## src/rtl/uart_tx_arb_pkg.sv

```systemverilog
// rtl/uart_tx_arb_pkg.sv - shared state type, frame constants and parity helper for uart_tx_arbiter
// UART_TX_ARB_ODD_PARITY_EN selects odd parity instead of the default even parity.
package uart_tx_arb_pkg;

  typedef enum logic {
    IDLE  = 1'b0,
    SHIFT = 1'b1
  } state_e;

  localparam int   FRAME_BITS = 11;
  localparam logic START_BIT  = 1'b0;
  localparam logic STOP_BIT   = 1'b1;

  function automatic logic parity_bit(input logic [7:0] d);
`ifdef UART_TX_ARB_ODD_PARITY_EN
    return ~^d;
`else
    return ^d;
`endif
  endfunction

endpackage

```

## src/rtl/uart_baud_tick.sv

```systemverilog
// rtl/uart_baud_tick.sv - bit-period counter; tick marks the last clk of each serial bit
// clr restarts the period so the first bit after acceptance is a full CLKS_PER_BIT long.
module uart_baud_tick #(
  parameter int CLKS_PER_BIT = 8
) (
  input  logic clk,
  input  logic rst_n,
  input  logic clr,
  input  logic en,
  output logic tick
);

  localparam int CW = $clog2(CLKS_PER_BIT);
  localparam logic [CW-1:0] LAST = CW'(CLKS_PER_BIT - 1);

  logic [CW-1:0] count_q, count_d;

  assign tick = en && (count_q == LAST);

  always_comb begin
    count_d = count_q;
    if (clr || tick) begin
      count_d = '0;
    end else if (en) begin
      count_d = count_q + 1'b1;
    end
  end

  always_ff @(posedge clk or negedge rst_n) begin
    if (!rst_n) begin
      count_q <= '0;
    end else begin
      count_q <= count_d;
    end
  end

endmodule

```

## src/rtl/uart_tx_arbiter.sv

```systemverilog
// rtl/uart_tx_arbiter.sv - round-robin arbiter sharing one 11-bit UART tx serializer
// Parity polarity follows UART_TX_ARB_ODD_PARITY_EN (see uart_tx_arb_pkg).
module uart_tx_arbiter
  import uart_tx_arb_pkg::*;
#(
  parameter int NREQ         = 2,
  parameter int CLKS_PER_BIT = 8,
  parameter int IDW          = (NREQ > 1) ? $clog2(NREQ) : 1
) (
  input  logic              clk,
  input  logic              rst,
  input  logic [NREQ-1:0]   req,
  input  logic [NREQ*8-1:0] data_in,
  output logic [NREQ-1:0]   ack,
  output logic [IDW-1:0]    grant_id,
  output logic              busy,
  output logic              tx
);

  localparam int SHW = FRAME_BITS - 1;
  localparam logic [IDW:0]   NREQ_W   = (IDW + 1)'(NREQ);
  localparam logic [IDW-1:0] LAST_ID  = IDW'(NREQ - 1);
  localparam logic [3:0]     LAST_BIT = 4'(FRAME_BITS - 1);

  state_e           state_q, state_d;
  logic             tx_q, tx_d;
  logic             busy_q, busy_d;
  logic [NREQ-1:0]  ack_q, ack_d;
  logic [IDW-1:0]   grant_q, grant_d;
  logic [IDW-1:0]   ptr_q, ptr_d;
  logic [3:0]       bit_q, bit_d;
  logic [SHW-1:0]   shreg_q, shreg_d;

  logic             accept;
  logic             baud_en;
  logic             baud_tick;

  logic [IDW-1:0]   start_id;
  logic [IDW-1:0]   enc_id;
  logic [IDW-1:0]   win_id;
  logic [IDW:0]     win_sum;
  logic [NREQ-1:0]  req_rot;
  logic [7:0]       win_byte;

  assign baud_en = (state_q == SHIFT);

  uart_baud_tick #(
    .CLKS_PER_BIT(CLKS_PER_BIT)
  ) u_baud (
    .clk  (clk),
    .rst_n(rst),
    .clr  (accept),
    .en   (baud_en),
    .tick (baud_tick)
  );

  // Rotate so the requester after the last winner sits at bit 0, take the
  // lowest set bit, then rotate the index back into requester numbering.
  always_comb begin
    start_id = (ptr_q == LAST_ID) ? '0 : ptr_q + 1'b1;
    req_rot  = NREQ'({req, req} >> start_id);
    enc_id   = '0;
    for (int k = NREQ - 1; k >= 0; k--) begin
      if (req_rot[k]) begin
        enc_id = IDW'(k);
      end
    end
    win_sum = {1'b0, enc_id} + {1'b0, start_id};
    if (win_sum >= NREQ_W) begin
      win_sum = win_sum - NREQ_W;
    end
    win_id   = win_sum[IDW-1:0];
    win_byte = 8'(data_in >> {win_id, 3'b000});
  end

  always_comb begin
    state_d = state_q;
    tx_d    = tx_q;
    busy_d  = busy_q;
    ack_d   = '0;
    grant_d = grant_q;
    ptr_d   = ptr_q;
    bit_d   = bit_q;
    shreg_d = shreg_q;
    accept  = 1'b0;

    case (state_q)
      IDLE: begin
        tx_d   = 1'b1;
        accept = |req;
      end
      SHIFT: begin
        if (baud_tick) begin
          if (bit_q == LAST_BIT) begin
            // A pending request starts its frame with no idle gap.
            if (|req) begin
              accept = 1'b1;
            end else begin
              state_d = IDLE;
              busy_d  = 1'b0;
              tx_d    = STOP_BIT;
              bit_d   = '0;
            end
          end else begin
            bit_d   = bit_q + 1'b1;
            tx_d    = shreg_q[SHW-1];
            shreg_d = {shreg_q[SHW-2:0], STOP_BIT};
          end
        end
      end
      default: state_d = IDLE;
    endcase

    if (accept) begin
      state_d = SHIFT;
      busy_d  = 1'b1;
      tx_d    = START_BIT;
      ack_d   = NREQ'(1) << win_id;
      grant_d = win_id;
      ptr_d   = win_id;
      bit_d   = '0;
      shreg_d = {win_byte, parity_bit(win_byte), STOP_BIT};
    end
  end

  always_ff @(posedge clk or negedge rst) begin
    if (!rst) begin
      state_q <= IDLE;
      tx_q    <= 1'b1;
      busy_q  <= 1'b0;
      ack_q   <= '0;
      grant_q <= '0;
      ptr_q   <= LAST_ID;
      bit_q   <= '0;
      shreg_q <= '0;
    end else begin
      state_q <= state_d;
      tx_q    <= tx_d;
      busy_q  <= busy_d;
      ack_q   <= ack_d;
      grant_q <= grant_d;
      ptr_q   <= ptr_d;
      bit_q   <= bit_d;
      shreg_q <= shreg_d;
    end
  end

  assign tx       = tx_q;
  assign busy     = busy_q;
  assign ack      = ack_q;
  assign grant_id = grant_q;

endmodule
```

## config.mk

```make
export PLATFORM = asap7
export DESIGN_NAME = uart_tx_arbiter
export DESIGN_NICKNAME = d
export VERILOG_FILES = /design/src/rtl/uart_tx_arb_pkg.sv /design/src/rtl/uart_baud_tick.sv /design/src/rtl/uart_tx_arbiter.sv
export SDC_FILE = /design/constraint.sdc
export NUM_CORES = 1
export LEC_CHECK = 0
export BUFFER_PORTS_ARGS = -buffer_cell BUFx2_ASAP7_75t_R
export CELL_PAD_IN_SITES_DETAIL_PLACEMENT = 0
export CELL_PAD_IN_SITES_GLOBAL_PLACEMENT = 1
export CORE_MARGIN = 1.5
export CORE_UTILIZATION = 40
export CORNER = TC
export CTS_CLUSTER_SIZE = 8
export DETAILED_ROUTE_END_ITERATION = 10
export PLACE_DENSITY_LB_ADDON = 0.1
export SYNTH_ARGS = -nofsm -noshare
export SYNTH_HDL_FRONTEND = slang
export SYNTH_SLANG_ARGS = --single-unit
```

## constraint.sdc

```tcl
# times in ps, capacitances in fF
create_clock -name clk -period 520 [get_ports clk]
set_input_delay 26 -clock clk [delete_from_list [all_inputs] [get_ports clk]]
set_output_delay 26 -clock clk [all_outputs]
set_load 1 [all_outputs]
```

==> After elaboration in Yosys (flattened, before gate mapping) <==
Index checks and enable logic that the tools add are counted.
{ "totals": {"regBits": 24, "out_inout_bits": 5} }
{ "classes": {"n_addsub": 5, "order_cmp": 1, "eq_ne": 7, "shifts": 3, "n_mux": 34, "bitwise": 1, "n_reduce_logical": 12} }
{ "op_table": {"columns": ["op", "n"], "rows": [
  ["10-bit 2-to-1 mux", 4],
  ["1-bit 2-to-1 mux", 20],
  ["4-bit 2-to-1 mux", 5],
  ["16-bit by 4-bit >> shifter with 8-bit output", 1],
  ["2-bit nonzero test", 4],
  ["8-bit XOR reduction", 1],
  ["3-bit 2-to-1 mux", 2],
  ["3-bit AND reduction", 2],
  ["4-bit by 1-bit adder with 4-bit output (second input constant)", 1],
  ["4-bit equality test (second input constant)", 1],
  ["2-bit by 1-bit inequality test with 1-bit output (second input constant)", 2],
  ["4-bit by 3-bit inequality test with 1-bit output (second input constant)", 1],
  ["1-bit case mux with 2 select lines", 2],
  ["4-bit AND reduction", 1],
  ["4-bit by 1-bit >> shifter with 2-bit output", 1],
  ["3-bit by 1-bit adder with 3-bit output (second input constant)", 1],
  ["3-bit equality test (second input constant)", 1],
  ["3-bit by 1-bit inequality test with 1-bit output (second input constant)", 1],
  ["3-bit by 2-bit inequality test with 1-bit output (second input constant)", 1],
  ["1-bit by 1-bit adder with 2-bit output", 1],
  ["2-bit greater-or-equal comparator (second input constant)", 1],
  ["2-bit 2-to-1 mux", 1],
  ["2-bit AND reduction", 1],
  ["2-bit OR reduction", 1],
  ["6 further kinds", 6]
]} }

==> Longest topological paths before layout <==
Gate-level depths: netlist of the first run.
{ "depth": {"depth_word": 11, "ltp_mapped": 9} }

==> Modules after synthesis <==
From an unflattened synthesis of the first run, not the netlist that was laid out.
{ "unflattened": {"cells_unflattened": 146, "area_unflattened_um2": 22.628} }
{ "modules_own_cells": {"columns": ["mod", "n_inst", "cells_each", "area_each_um2", "seq_area_each_um2"], "rows": [
  ["uart_tx_arbiter", 1, 130, 20.222, 7.961],
  ["uart_baud_tick", 1, 16, 2.406, 1.137]
]} }

==> Worst setup path after synthesis of the first run <==
Ideal clock, no wire load.
{ "synth_timing": {"path_type": "reg-to-reg", "start": "register u_baud.count_q[0]", "end": "register shreg_q[8]", "setup_time_ps": 28.2, "t_arrival_ps": 273.2, "t_required_ps": 491.8, "slack_ps": 218.6, "stages_incl_launch_ff": 10, "n_path_buf": 2, "period_less_slack_ps": 301.4, "cell_sequence": "DFFASRHQNx1 -> BUFx6f -> OR3x2 -> INVx3 -> AO21x2 -> AND2x6 -> BUFx12f -> NAND2x1 -> OA211x2 -> AOI21x1"} }
{ "synth_between": {"elab_chain_len": 6, "elab_cells_between_ends": 9} }
{ "synth_lines": {"columns": ["item", "line_no", "rtl"], "rows": [
  ["start: declaration", "uart_baud_tick.sv:16", "logic [CW-1:0] count_q, count_d;"],
  ["start signal: assignment", "uart_baud_tick.sv:33", "count_q <= count_d;"],
  ["3-bit equality test *", "uart_baud_tick.sv:18", "assign tick = en && (count_q == LAST);"],
  ["1-bit logical AND *", "uart_baud_tick.sv:18", null],
  ["1-bit 2-to-1 mux", "uart_tx_arbiter.sv:93", "if (baud_tick) begin"],
  ["1-bit case mux with 2 select lines", "uart_tx_arbiter.sv:87", "case (state_q)"],
  ["2-bit by 1-bit inequality test with 1-bit output (no source line) or 2-bit nonzero test (tied branches)", null, null],
  ["3-bit AND reduction (no source line)", null, null],
  ["end signal: assignment", "uart_tx_arbiter.sv:144", "shreg_q <= shreg_d;"],
  ["end: declaration", "uart_tx_arbiter.sv:32", "logic [SHW-1:0] shreg_q, shreg_d;"]
]} }
Every way passes the cells marked *; elsewhere a longest branch is shown, timed or not.
A chain may end at the register's enable or synchronous reset.

==> Final worst setup path of the first run <==
{ "layout_timing": {"start": "register ptr_q", "end": "register shreg_q[1]"} }
{ "layout_between": {"elab_chain_len": 11, "elab_cells_between_ends": 12} }
{ "layout_lines": {"columns": ["item", "line_no", "rtl"], "rows": [
  ["start: declaration", "uart_tx_arbiter.sv:30", "logic [IDW-1:0] ptr_q, ptr_d;"],
  ["start signal: assignment", "uart_tx_arbiter.sv:142", "ptr_q <= ptr_d;"],
  ["1-bit adder", "uart_tx_arbiter.sv:60", "start_id = (ptr_q == LAST_ID) ? '0 : ptr_q + 1'b1;"],
  ["1-bit 2-to-1 mux *", "uart_tx_arbiter.sv:60", null],
  ["4-bit by 1-bit >> shifter with 2-bit output", "uart_tx_arbiter.sv:61", "req_rot = NREQ'({req, req} >> start_id);"],
  ["1-bit 2-to-1 mux (2 in a row)", "uart_tx_arbiter.sv:64", "if (req_rot[k]) begin"],
  ["1-bit by 1-bit adder with 2-bit output *", "uart_tx_arbiter.sv:68", "win_sum = {1'b0, enc_id} + {1'b0, start_id};"],
  ["2-bit greater-or-equal comparator or 1-bit subtractor (tied branches)", "uart_tx_arbiter.sv:69, uart_tx_arbiter.sv:70", null],
  ["1-bit 2-to-1 mux *", "uart_tx_arbiter.sv:69", "if (win_sum >= NREQ_W) begin"],
  ["16-bit by 4-bit >> shifter with 8-bit output *", "uart_tx_arbiter.sv:73", "win_byte = 8'(data_in >> {win_id, 3'b000});"],
  ["8-bit XOR reduction *", "uart_tx_arb_pkg.sv:18", "return ^d;"],
  ["10-bit 2-to-1 mux *", "uart_tx_arbiter.sv:114", "if (accept) begin"]
]} }
Marked as above.

==> results by group, run 1 <==
Floorplanning
  – Die height: 10.6 µm
  – I/O pin count: 25
  – Row count: 27
  – CORE AREA: 55.1 µm²
  – Initial Util: 41.6%
  – DIE AREA: 112 µm²
  – DIE WIDTH: 10.6 µm

Yosys
  – Synth Flop Type: DFFASRHQNx1
  – Synth area leaders: DFFASRHQNx1, OA211x2, AO21x1, NAND2x1, AOI21x1
  – Yosys cell types: 33
  – Yosys top cell by area: DFFASRHQNx1
  – Sequential-to-total area share from yosys stat: 39.6%
  – Ys Warns: 1
  – Top-count cell post-synth: DFFASRHQNx1
  – Post-synth ARST share: 100%
  – Netlist Area Pre-Place: 22.9 µm²
  – Syn Inst Count: 163
  – Syn_area_per_cell: 0.141 µm²
  – Synth top area share: 39.6%
  – Yosys reg bits: 24
  – Commonest cells post-synth: DFFASRHQNx1, OA211x2, AO21x1, NAND2x1, INVx1

Critical path
  – Worst R2R Path Depth: 7
  – Crit path top cell by count: XNOR2x1
  – Worst R2R End: shreg_q[1]
  – Worst path required time: 553 ps
  – Slowest CP cell: DFFASRHQNx1
  – CP arrival: 348 ps
  – Worst Path Max Fanout: 10
  – Setup Crit Path Kind: reg2reg
  – Critical Path End Type: flip-flop
  – Worst setup startpoint: ptr_q
  – Crit-path max cell delay: 96 ps
  – Critical path, cell by cell: INVx1 -> MAJx3 -> OA211x2 -> XNOR2x1 -> XNOR2x2 -> XNOR2x1 -> AOI221x1
  – Crit start category: flip-flop
  – RR Startpoint: ptr_q
  – Worst reg2reg setup slack: 205 ps

STA
  – Post-layout min period: 315 ps
  – RSZ-0062 raised after global routing: false
  – Final period util: 60.5%
  – Measured slew at the worst slew-check pin: 109 ps
  – F_max: 3180 MHz
  – Setup TNS: 0 ps
  – Slew Limit Fails: 0
  – Max_slew headroom: 65.9%
  – Endpoints failing setup: 0
  – Hold Fails Final Rpt: 0
  – Max Clock Skew: 5.09 ps

Final layout
  – Proportion of layout cells with a drive suffix above 1: 35.9%
  – Synth-to-Final Area Change: 16.2%
  – ANT cells: 0
  – Nets: 227
  – Post-route non-filler standard cell count: 260

Drt
  – First-pass detailed-route iteration total: 3
  – Number of DRC markers in iteration 0: 54
  – Routed wire length: 418 µm
  – Vias: 1590
  – # DRC: 0
  – WL per Instance: 1.61 µm
  – ANT nets after route: 0
  – Via density: 6.12

Power and ir drop
  – Worst vdd ir: 967 µV
  – Pwr per Cell Area: 3270 nW/µm²
  – P_leak: 21.8 nW

Clock tree
  – Postcts setup bufs: 0
  – Clk slew on worst S/H paths: 42 ps
  – Worst skew pair latency: 50 ps
  – Root Buffer: BUFx2
  – Bufs on Longest Clock Path: 2
  – Clock sinks: 24
  – H-Tree Depth: 1
  – Resized Gates After CTS: 0
  – TritonCTS clock tree: built
  – CTS buffer count: 3

Run
  – Max-cap violation count: 0

Global route
  – First-pass GRT wire length: 701 µm
  – Vias in the first global route: 1581
  – Global Route Usage Sum: 4.69%
  – Total gr overflow: 0
  – Pin count of the biggest net entering global routing: 25

Place
  – PortBufs: 24
  – Detailed-placement wirelength estimate: 330 µm
  – Final RePlAce weighted congestion: 0.507
  – Cells after DPL: 255

Outcome
  – Status: complete, no violations

Min path
  – Hold Path Class: in2async
[final cells by class]
cell class | instances | area, µm²
tap | 54 | 1.57
timing repair buffer | 25 | 1.82
tie | 24 | 1.05
multi-input combinational | 114 | 12.0
fill | 309 | 28.4
inverter | 15 | 0.729
sequential | 24 | 9.10
clock buffer | 4 | 0.394
[power breakdown]
part / internal [mW] / leakage (nW) / switching, mW
Clock: 0.0124 / 0.443 / 0.0166
Combinational: 0.00832 / 16.9 / 0.00928
Sequential: 0.0406 / 4.46 / 0
[metal layers]
layer / routed length, µm / GRT usage, %
M2: 154 / 9.32
M3: 218 / 10.1
M4: 26 / 1.78
M5: 19 / 1.50
M6: 0 / 0
M7: 0 / 0
[cell families (layout without fill, tap and decap cells)]
group                      count (synthesis)  count (layout)  synth area share, %
AOI/OAI and AO/OA                         53              53                 25.0
and+or+nand+nor                           52              52                 20.8
xor gates and xnor gates                   8               8                 5.84
adders and majority gates                  1               1                0.635
buffers and inverters                     24              44                 7.88
other                                      1              24                0.191
DFF                                       24              24                 39.6
[registers in the layout, summed over array words and instances, names as in the netlist]
register        count
shreg_q            10
bit_q               4
u_baud.count_q      3
ack                 2
baud_en             1
busy                1
grant_id            1
ptr_q               1
tx                  1
[per-stage QoR]
step	setup WS [ps]	hold slack (ps)	power, mW	area, µm²	util (%)
3_3_place_gp	211	47.2	0.0596	26.2	47.5
5_1_grt	194	0.867	0.0903	26.7	48.4
4_1_cts	206	0.897	0.0878	26.7	48.4
6_report	205	0.157	0.0872	26.7	48.4
3_5_place_dp	210	47.8	0.0597	26.2	47.5
2_1_floorplan	219	-0.668	0.0556	24.0	-
[cells in the final DEF (no fill, tap or decap), drive strengths merged]
master	instances
TIEHI	24
AOI221	1
INV	15
MAJ	1
AND3	3
AND4	2
NAND2	17
AO22	1
AND2	3
OR2	10
OAI21	4
AOI21	9
OR3	12
NOR2	4
AO21	18
XOR2	1
OA211	18
DFFASRHQN	24
OR4	1
XNOR2	7
BUF	29
OA21	2
[worst max-delay path by stage]
| stage | endpoint | slack [ps] | cells past startpoint |
|---|---|---|---|
| 2_1_floorplan | shreg_q[8] | 219 | 9 |
| 3_3_place_gp | shreg_q[1] | 211 | 7 |
| 3_5_place_dp | shreg_q[1] | 210 | 7 |
| 4_1_cts | shreg_q[1] | 206 | 7 |
| 5_1_grt | shreg_q[1] | 194 | 7 |
| 6_report | shreg_q[1] | 205 | 7 |
[worst max-delay path, delay by kind of cell, from the launching register on]
family                   cells  cell delay [ps]
flip-flops                   1               96
XOR/XNOR                     3               84
AO/OA/AOI/OAI                2               52
adder cells (fa/ha/maj)      1               40
buffers and inverters        1               24
[repair_timing]
| action | CTS | global route |
|---|---|---|
| endpoints found under the setup margin | 0 | 0 |
| hold buffers | 1 | 0 |
| hold endpoints to repair | 22 | 0 |
Note: power is estimated with default switching activity, not from simulation.
==> inputs of run 2 (changes only) <==
clock period = 260 ps   (was 520 ps; I/O delays follow)
==> results by group, run 2 (synthesized netlist as in run 1, its figures left out) <==
Clock tree
  – TritonCTS clock tree: built
  – Clock sinks: 24
  – Worst skew pair latency: 51 ps
  – CTS buffer count: 3
  – H-Tree Depth: 1
  – Bufs on Longest Clock Path: 2
  – Root Buffer: BUFx2
  – Clk slew on worst S/H paths: 44 ps

Critical path
  – Worst R2R Path Depth: 8
  – Worst R2R End: shreg_q[1]
  – Worst Path Max Fanout: 10
  – Crit start category: flip-flop
  – Slowest CP cell: DFFASRHQNx1
  – Worst path required time: 292 ps
  – Critical path buffers and inverters: 2
  – Worst reg2reg setup slack: -31 ps
  – Critical path's top delay family: XOR/XNOR gates
  – RR Startpoint: ptr_q
  – Crit-path max cell delay: 68 ps
  – Crit path to: shreg_q[1]
  – Setup Crit Path Kind: reg2reg
  – Critical path depth: 8
  – Worst setup startpoint: ptr_q
  – CP arrival: 323 ps
  – Critical path, cell by cell: BUFx6f -> INVx4 -> MAJx3 -> OA211x2 -> XNOR2x1 -> XNOR2x2 -> XNOR2x1 -> AOI221x1
  – Critical Path End Type: flip-flop
  – Crit path top cell by count: XNOR2x1

Floorplanning
  – DIE AREA: 112 µm²
  – Row count: 27
  – Die height: 10.6 µm
  – DIE WIDTH: 10.6 µm
  – Initial Util: 41.6%
  – I/O pin count: 25
  – CORE AREA: 55.1 µm²

Final layout
  – Synth-to-Final Area Change: 30.1%
  – Fill cell total of the finished layout: 329
  – Final Cell Area: 29.9 µm²
  – Most frequent cells in the layout: BUFx2, BUFx3, DFFASRHQNx1, TIEHIx1, OA211x2
  – Proportion of layout cells with a drive suffix above 1: 46.3%
  – Max reg flops: 10
  – ANT cells: 0
  – Nets: 261
  – Biggest regs: shreg_q: 10 flops, bit_q: 4 flops, u_baud.count_q: 3 flops
  – Largest Register: shreg_q
  – Most common cell after layout, fill and taps aside: BUFx2

STA
  – Hold Fails Final Rpt: 0
  – Post-route setup slack: -31.3 ps
  – Max Clock Skew: 5.20 ps
  – Endpoints failing setup: 9
  – RSZ-0062 raised after global routing: true
  – F_max: 3430 MHz
  – Slew Limit Fails: 0
  – Max_slew headroom: 70.1%
  – Final worst hold slack: 5.83 ps
  – Measured slew at the worst slew-check pin: 95.6 ps
  – Post-layout min period: 291 ps
  – Final period util: 112%

Drt
  – Number of DRC markers in iteration 0: 57
  – ANT nets after route: 0
  – Via density: 5.86
  – # DRC: 0
  – WL per Instance: 1.52 µm
  – Routed wire length: 448 µm
  – First-pass detailed-route iteration total: 2
  – Vias: 1723

Place
  – Final RePlAce weighted congestion: 0.530
  – PortBufs: 24
  – Placed Area: 28.6 µm²
  – Detailed-placement wirelength estimate: 351 µm
  – Post-place setup slack: -28.9 ps

Power and ir drop
  – Worst vdd ir: 1910 µV
  – Pwr per Cell Area: 5750 nW/µm²
  – P_leak: 28.1 nW

Min path
  – Hold Path Class: in2reg
  – Hold depth: 4

Outcome
  – Failing checks: setup timing
  – Status: complete, but fails checks

Run
  – Max-cap violation count: 0

Global route
  – First-pass GRT wire length: 743 µm
  – Global Route Usage Sum: 5.08%
  – Pin count of the biggest net entering global routing: 23
  – Vias in the first global route: 1686
  – Total gr overflow: 0
run 2: cell count changes in the layout (fill, tap and decap cells not counted), sizes merged:
| cell | change |
|---|---|
| INV | +1 |
| BUF | +33 |
run 2: worst min-delay path, delay by kind of cell:
| family | cells | cell delay [ps] |
|---|---|---|
| buffers and inverters | 2 | 38 |
| and+or+nand+nor | 2 | 25 |
run 2: per-stage QoR:
stage          total power [mW]  utilization, %  TNS [ps]  instances
3_3_place_gp              0.124            51.9     -36.3        279
4_1_cts                   0.173            53.6     -76.2        291
2_1_floorplan             0.111               -      -204        186
5_1_grt                   0.178            54.2      -140        294
3_5_place_dp              0.124            51.9     -53.8        279
6_report                  0.172            54.2     -88.6        294
run 2: cell type report:
class | count | area, µm² | share of cell area [%]
Clock buffer | 3 | 0.219 | 0.732
Inverter | 15 | 0.773 | 2.59
Sequential cell | 24 | 9.10 | 30.5
Timing Repair Buffer | 59 | 4.96 | 16.6
Multi-Input combinational cell | 114 | 12.1 | 40.6
Tie cell | 24 | 1.05 | 3.52
Tap cell | 54 | 1.57 | 5.27
Clock inverter | 1 | 0.0729 | 0.244
run 2: what timing repair did:
action	CTS	global route
gates resized for setup	1	2
pin swaps	2	1
cloned	0	0
hold endpoints to repair	25	0
setup buffers	2	3
hold buffers	6	0
setup endpoints to repair	10	11
run 2: power breakdown:
part	switching (mW)	internal (mW)	leakage [nW]
Combinational	0.0197	0.0215	23.4
Clock	0.0357	0.0137	0.281
Sequential	0	0.0811	4.46
run 2: routing by layer:
metal  track usage (%)  routed length (µm)  up-vias
M1                   -                   -      683
M2                9.82                 164      953
M3                11.1                 234       71
M4                1.71                  27       16
M5                1.84                  22        0
M6                   0                   0        0
M7                   0                   0        -
run 2: worst min-delay path by stage:
stage                      start                 to  slack (ps)
after floorplan              rst              ptr_q         -14
after global placement       rst  u_baud.count_q[1]          35
after detailed placement     rst  u_baud.count_q[1]          36
after CTS                 req[1]            baud_en           5
after global routing      req[1]            baud_en           7
final                     req[1]            baud_en           6
==> inputs of run 3 (changes only) <==
CAP_MARGIN = 10   (was unset)
PLACE_DENSITY_LB_ADDON = 0.2   (was 0.1)
RECOVER_POWER = 100   (was unset)
==> results by group, run 3 (synthesized netlist as in run 1, its figures left out) <==
Min path
  – Hold Path Class: in2reg

Global route
  – Global Route Usage Sum: 4.99%
  – Pin count of the biggest net entering global routing: 23
  – Vias in the first global route: 1665
  – Total gr overflow: 0
  – First-pass GRT wire length: 742 µm

Clock tree
  – CTS buffer count: 3
  – TritonCTS clock tree: built
  – Clk slew on worst S/H paths: 45 ps
  – Clock sinks: 24
  – Bufs on Longest Clock Path: 2
  – Root Buffer: BUFx2
  – H-Tree Depth: 1
  – Worst skew pair latency: 51 ps

Drt
  – Routed wire length: 446 µm
  – Number of DRC markers in iteration 0: 38
  – WL per Instance: 1.52 µm
  – ANT nets after route: 0
  – Via density: 5.98
  – Vias: 1752
  – # DRC: 0
  – First-pass detailed-route iteration total: 3

Floorplanning
  – CORE AREA: 55.1 µm²
  – Row count: 27
  – DIE WIDTH: 10.6 µm
  – Die height: 10.6 µm
  – DIE AREA: 112 µm²
  – Initial Util: 41.6%
  – I/O pin count: 25

Final layout
  – ANT cells: 0
  – Synth-to-Final Area Change: 29.1%
  – Most frequent cells in the layout: BUFx2, DFFASRHQNx1, TIEHIx1
  – FF+latch area: 9.10 µm²
  – Biggest regs: shreg_q: 10 flops, bit_q: 4 flops, u_baud.count_q: 3 flops
  – Max reg flops: 10
  – Final Cell Area: 29.6 µm²
  – Proportion of layout cells with a drive suffix above 1: 45.2%
  – Multi-input gate area: 12.2 µm²
  – Most common cell after layout, fill and taps aside: BUFx2
  – Largest Register: shreg_q
  – Fill cell total of the finished layout: 311
  – Nets: 260

Critical path
  – Setup Crit Path Kind: reg2reg
  – Worst Path Max Fanout: 10
  – Worst path required time: 291 ps
  – Critical Path End Type: flip-flop
  – CP arrival: 325 ps
  – Crit start category: flip-flop

Place
  – Final RePlAce weighted congestion: 0.556
  – PortBufs: 24
  – Detailed-placement wirelength estimate: 348 µm
  – Post-place setup slack: -29.2 ps
  – Placed Area: 28.5 µm²

STA
  – Measured slew at the worst slew-check pin: 95.9 ps
  – Hold Fails Final Rpt: 0
  – Post-layout min period: 294 ps
  – Max_slew headroom: 70.0%
  – RSZ-0062 raised after global routing: true
  – Post-route setup slack: -34.4 ps
  – Max Clock Skew: 5.96 ps
  – Slew Limit Fails: 0
  – Setup TNS: -121 ps
  – Endpoints failing setup: 10
  – F_max: 3400 MHz
  – Final period util: 113%

Outcome
  – Status: complete, but fails checks
  – Failing checks: setup timing

Power and ir drop
  – Final Total Pwr: 0.172 mW
  – Pwr per Cell Area: 5810 nW/µm²
  – P_leak: 27.2 nW
  – Worst vdd ir: 2210 µV

Run
  – Max-cap violation count: 0
-- run 3: cell type report --
class                           instances  share of cell area [%]
Tap cell                               54                    5.31
Timing Repair Buffer                   57                    15.7
Clock buffer                            3                   0.738
Inverter                               15                    2.56
Multi-Input combinational cell        115                    41.1
Clock inverter                          1                   0.246
Sequential cell                        24                    30.7
Tie cell                               24                    3.54
-- run 3: metrics by stage --
step / cells / hold WS [ps] / util [%]
after global placement: 279 / 33.3 / 51.8
after detailed placement: 279 / 34.0 / 51.8
after global routing: 293 / 7.69 / 53.8
final: 293 / 6.81 / 53.8
after floorplan: 186 / -13.7 / -
after CTS: 289 / 5.69 / 53.1
-- run 3: final timing paths --
| check | slack (ps) | startpoint | cells past startpoint | end |
|---|---|---|---|---|
| setup reg to reg | -34 | ptr_q | 8 | shreg_q[1] |
| max in group asynchronous | 200 | rst | 5 | shreg_q[9] |
| setup / recovery | -34 | ptr_q | 8 | shreg_q[1] |
| min in group asynchronous | 9 | rst | 5 | tx |
| hold / removal | 7 | req[0] | 4 | baud_en |
| hold reg to reg | 54 | shreg_q[6] | 1 | shreg_q[6] |
-- run 3: critical path, stage by stage (launching register included) --
cell         delay, ps
DFFASRHQNx1         68
BUFx6f              26
INVx3                9
MAJx3               36
OA211x2             35
XNOR2x2             38
XNOR2x1             23
XNOR2x1             23
AOI221x1            16
-- run 3: routing by layer --
layer	track usage, %	vias to the layer above	wire (µm)
M4	2.07	12	41
M3	10.0	91	220
M5	1.09	0	11
M1	-	682	-
M6	0	0	0
M7	0	-	0
M2	11.0	967	172
-- run 3: power by group --
part	internal, mW	switching (mW)
logic	0.0219	0.0200
registers	0.0811	0
clock network	0.0137	0.0354
-- run 3: timing repair --
action                                  4_1_cts  5_1_grt
gates cloned                                  0        1
endpoints found under the hold margin        25        0
pin swaps                                     1        7
setup buffers                                 0        3
endpoints found under the setup margin       10       10
gates resized for setup                       1        1
hold buffers                                  6        0
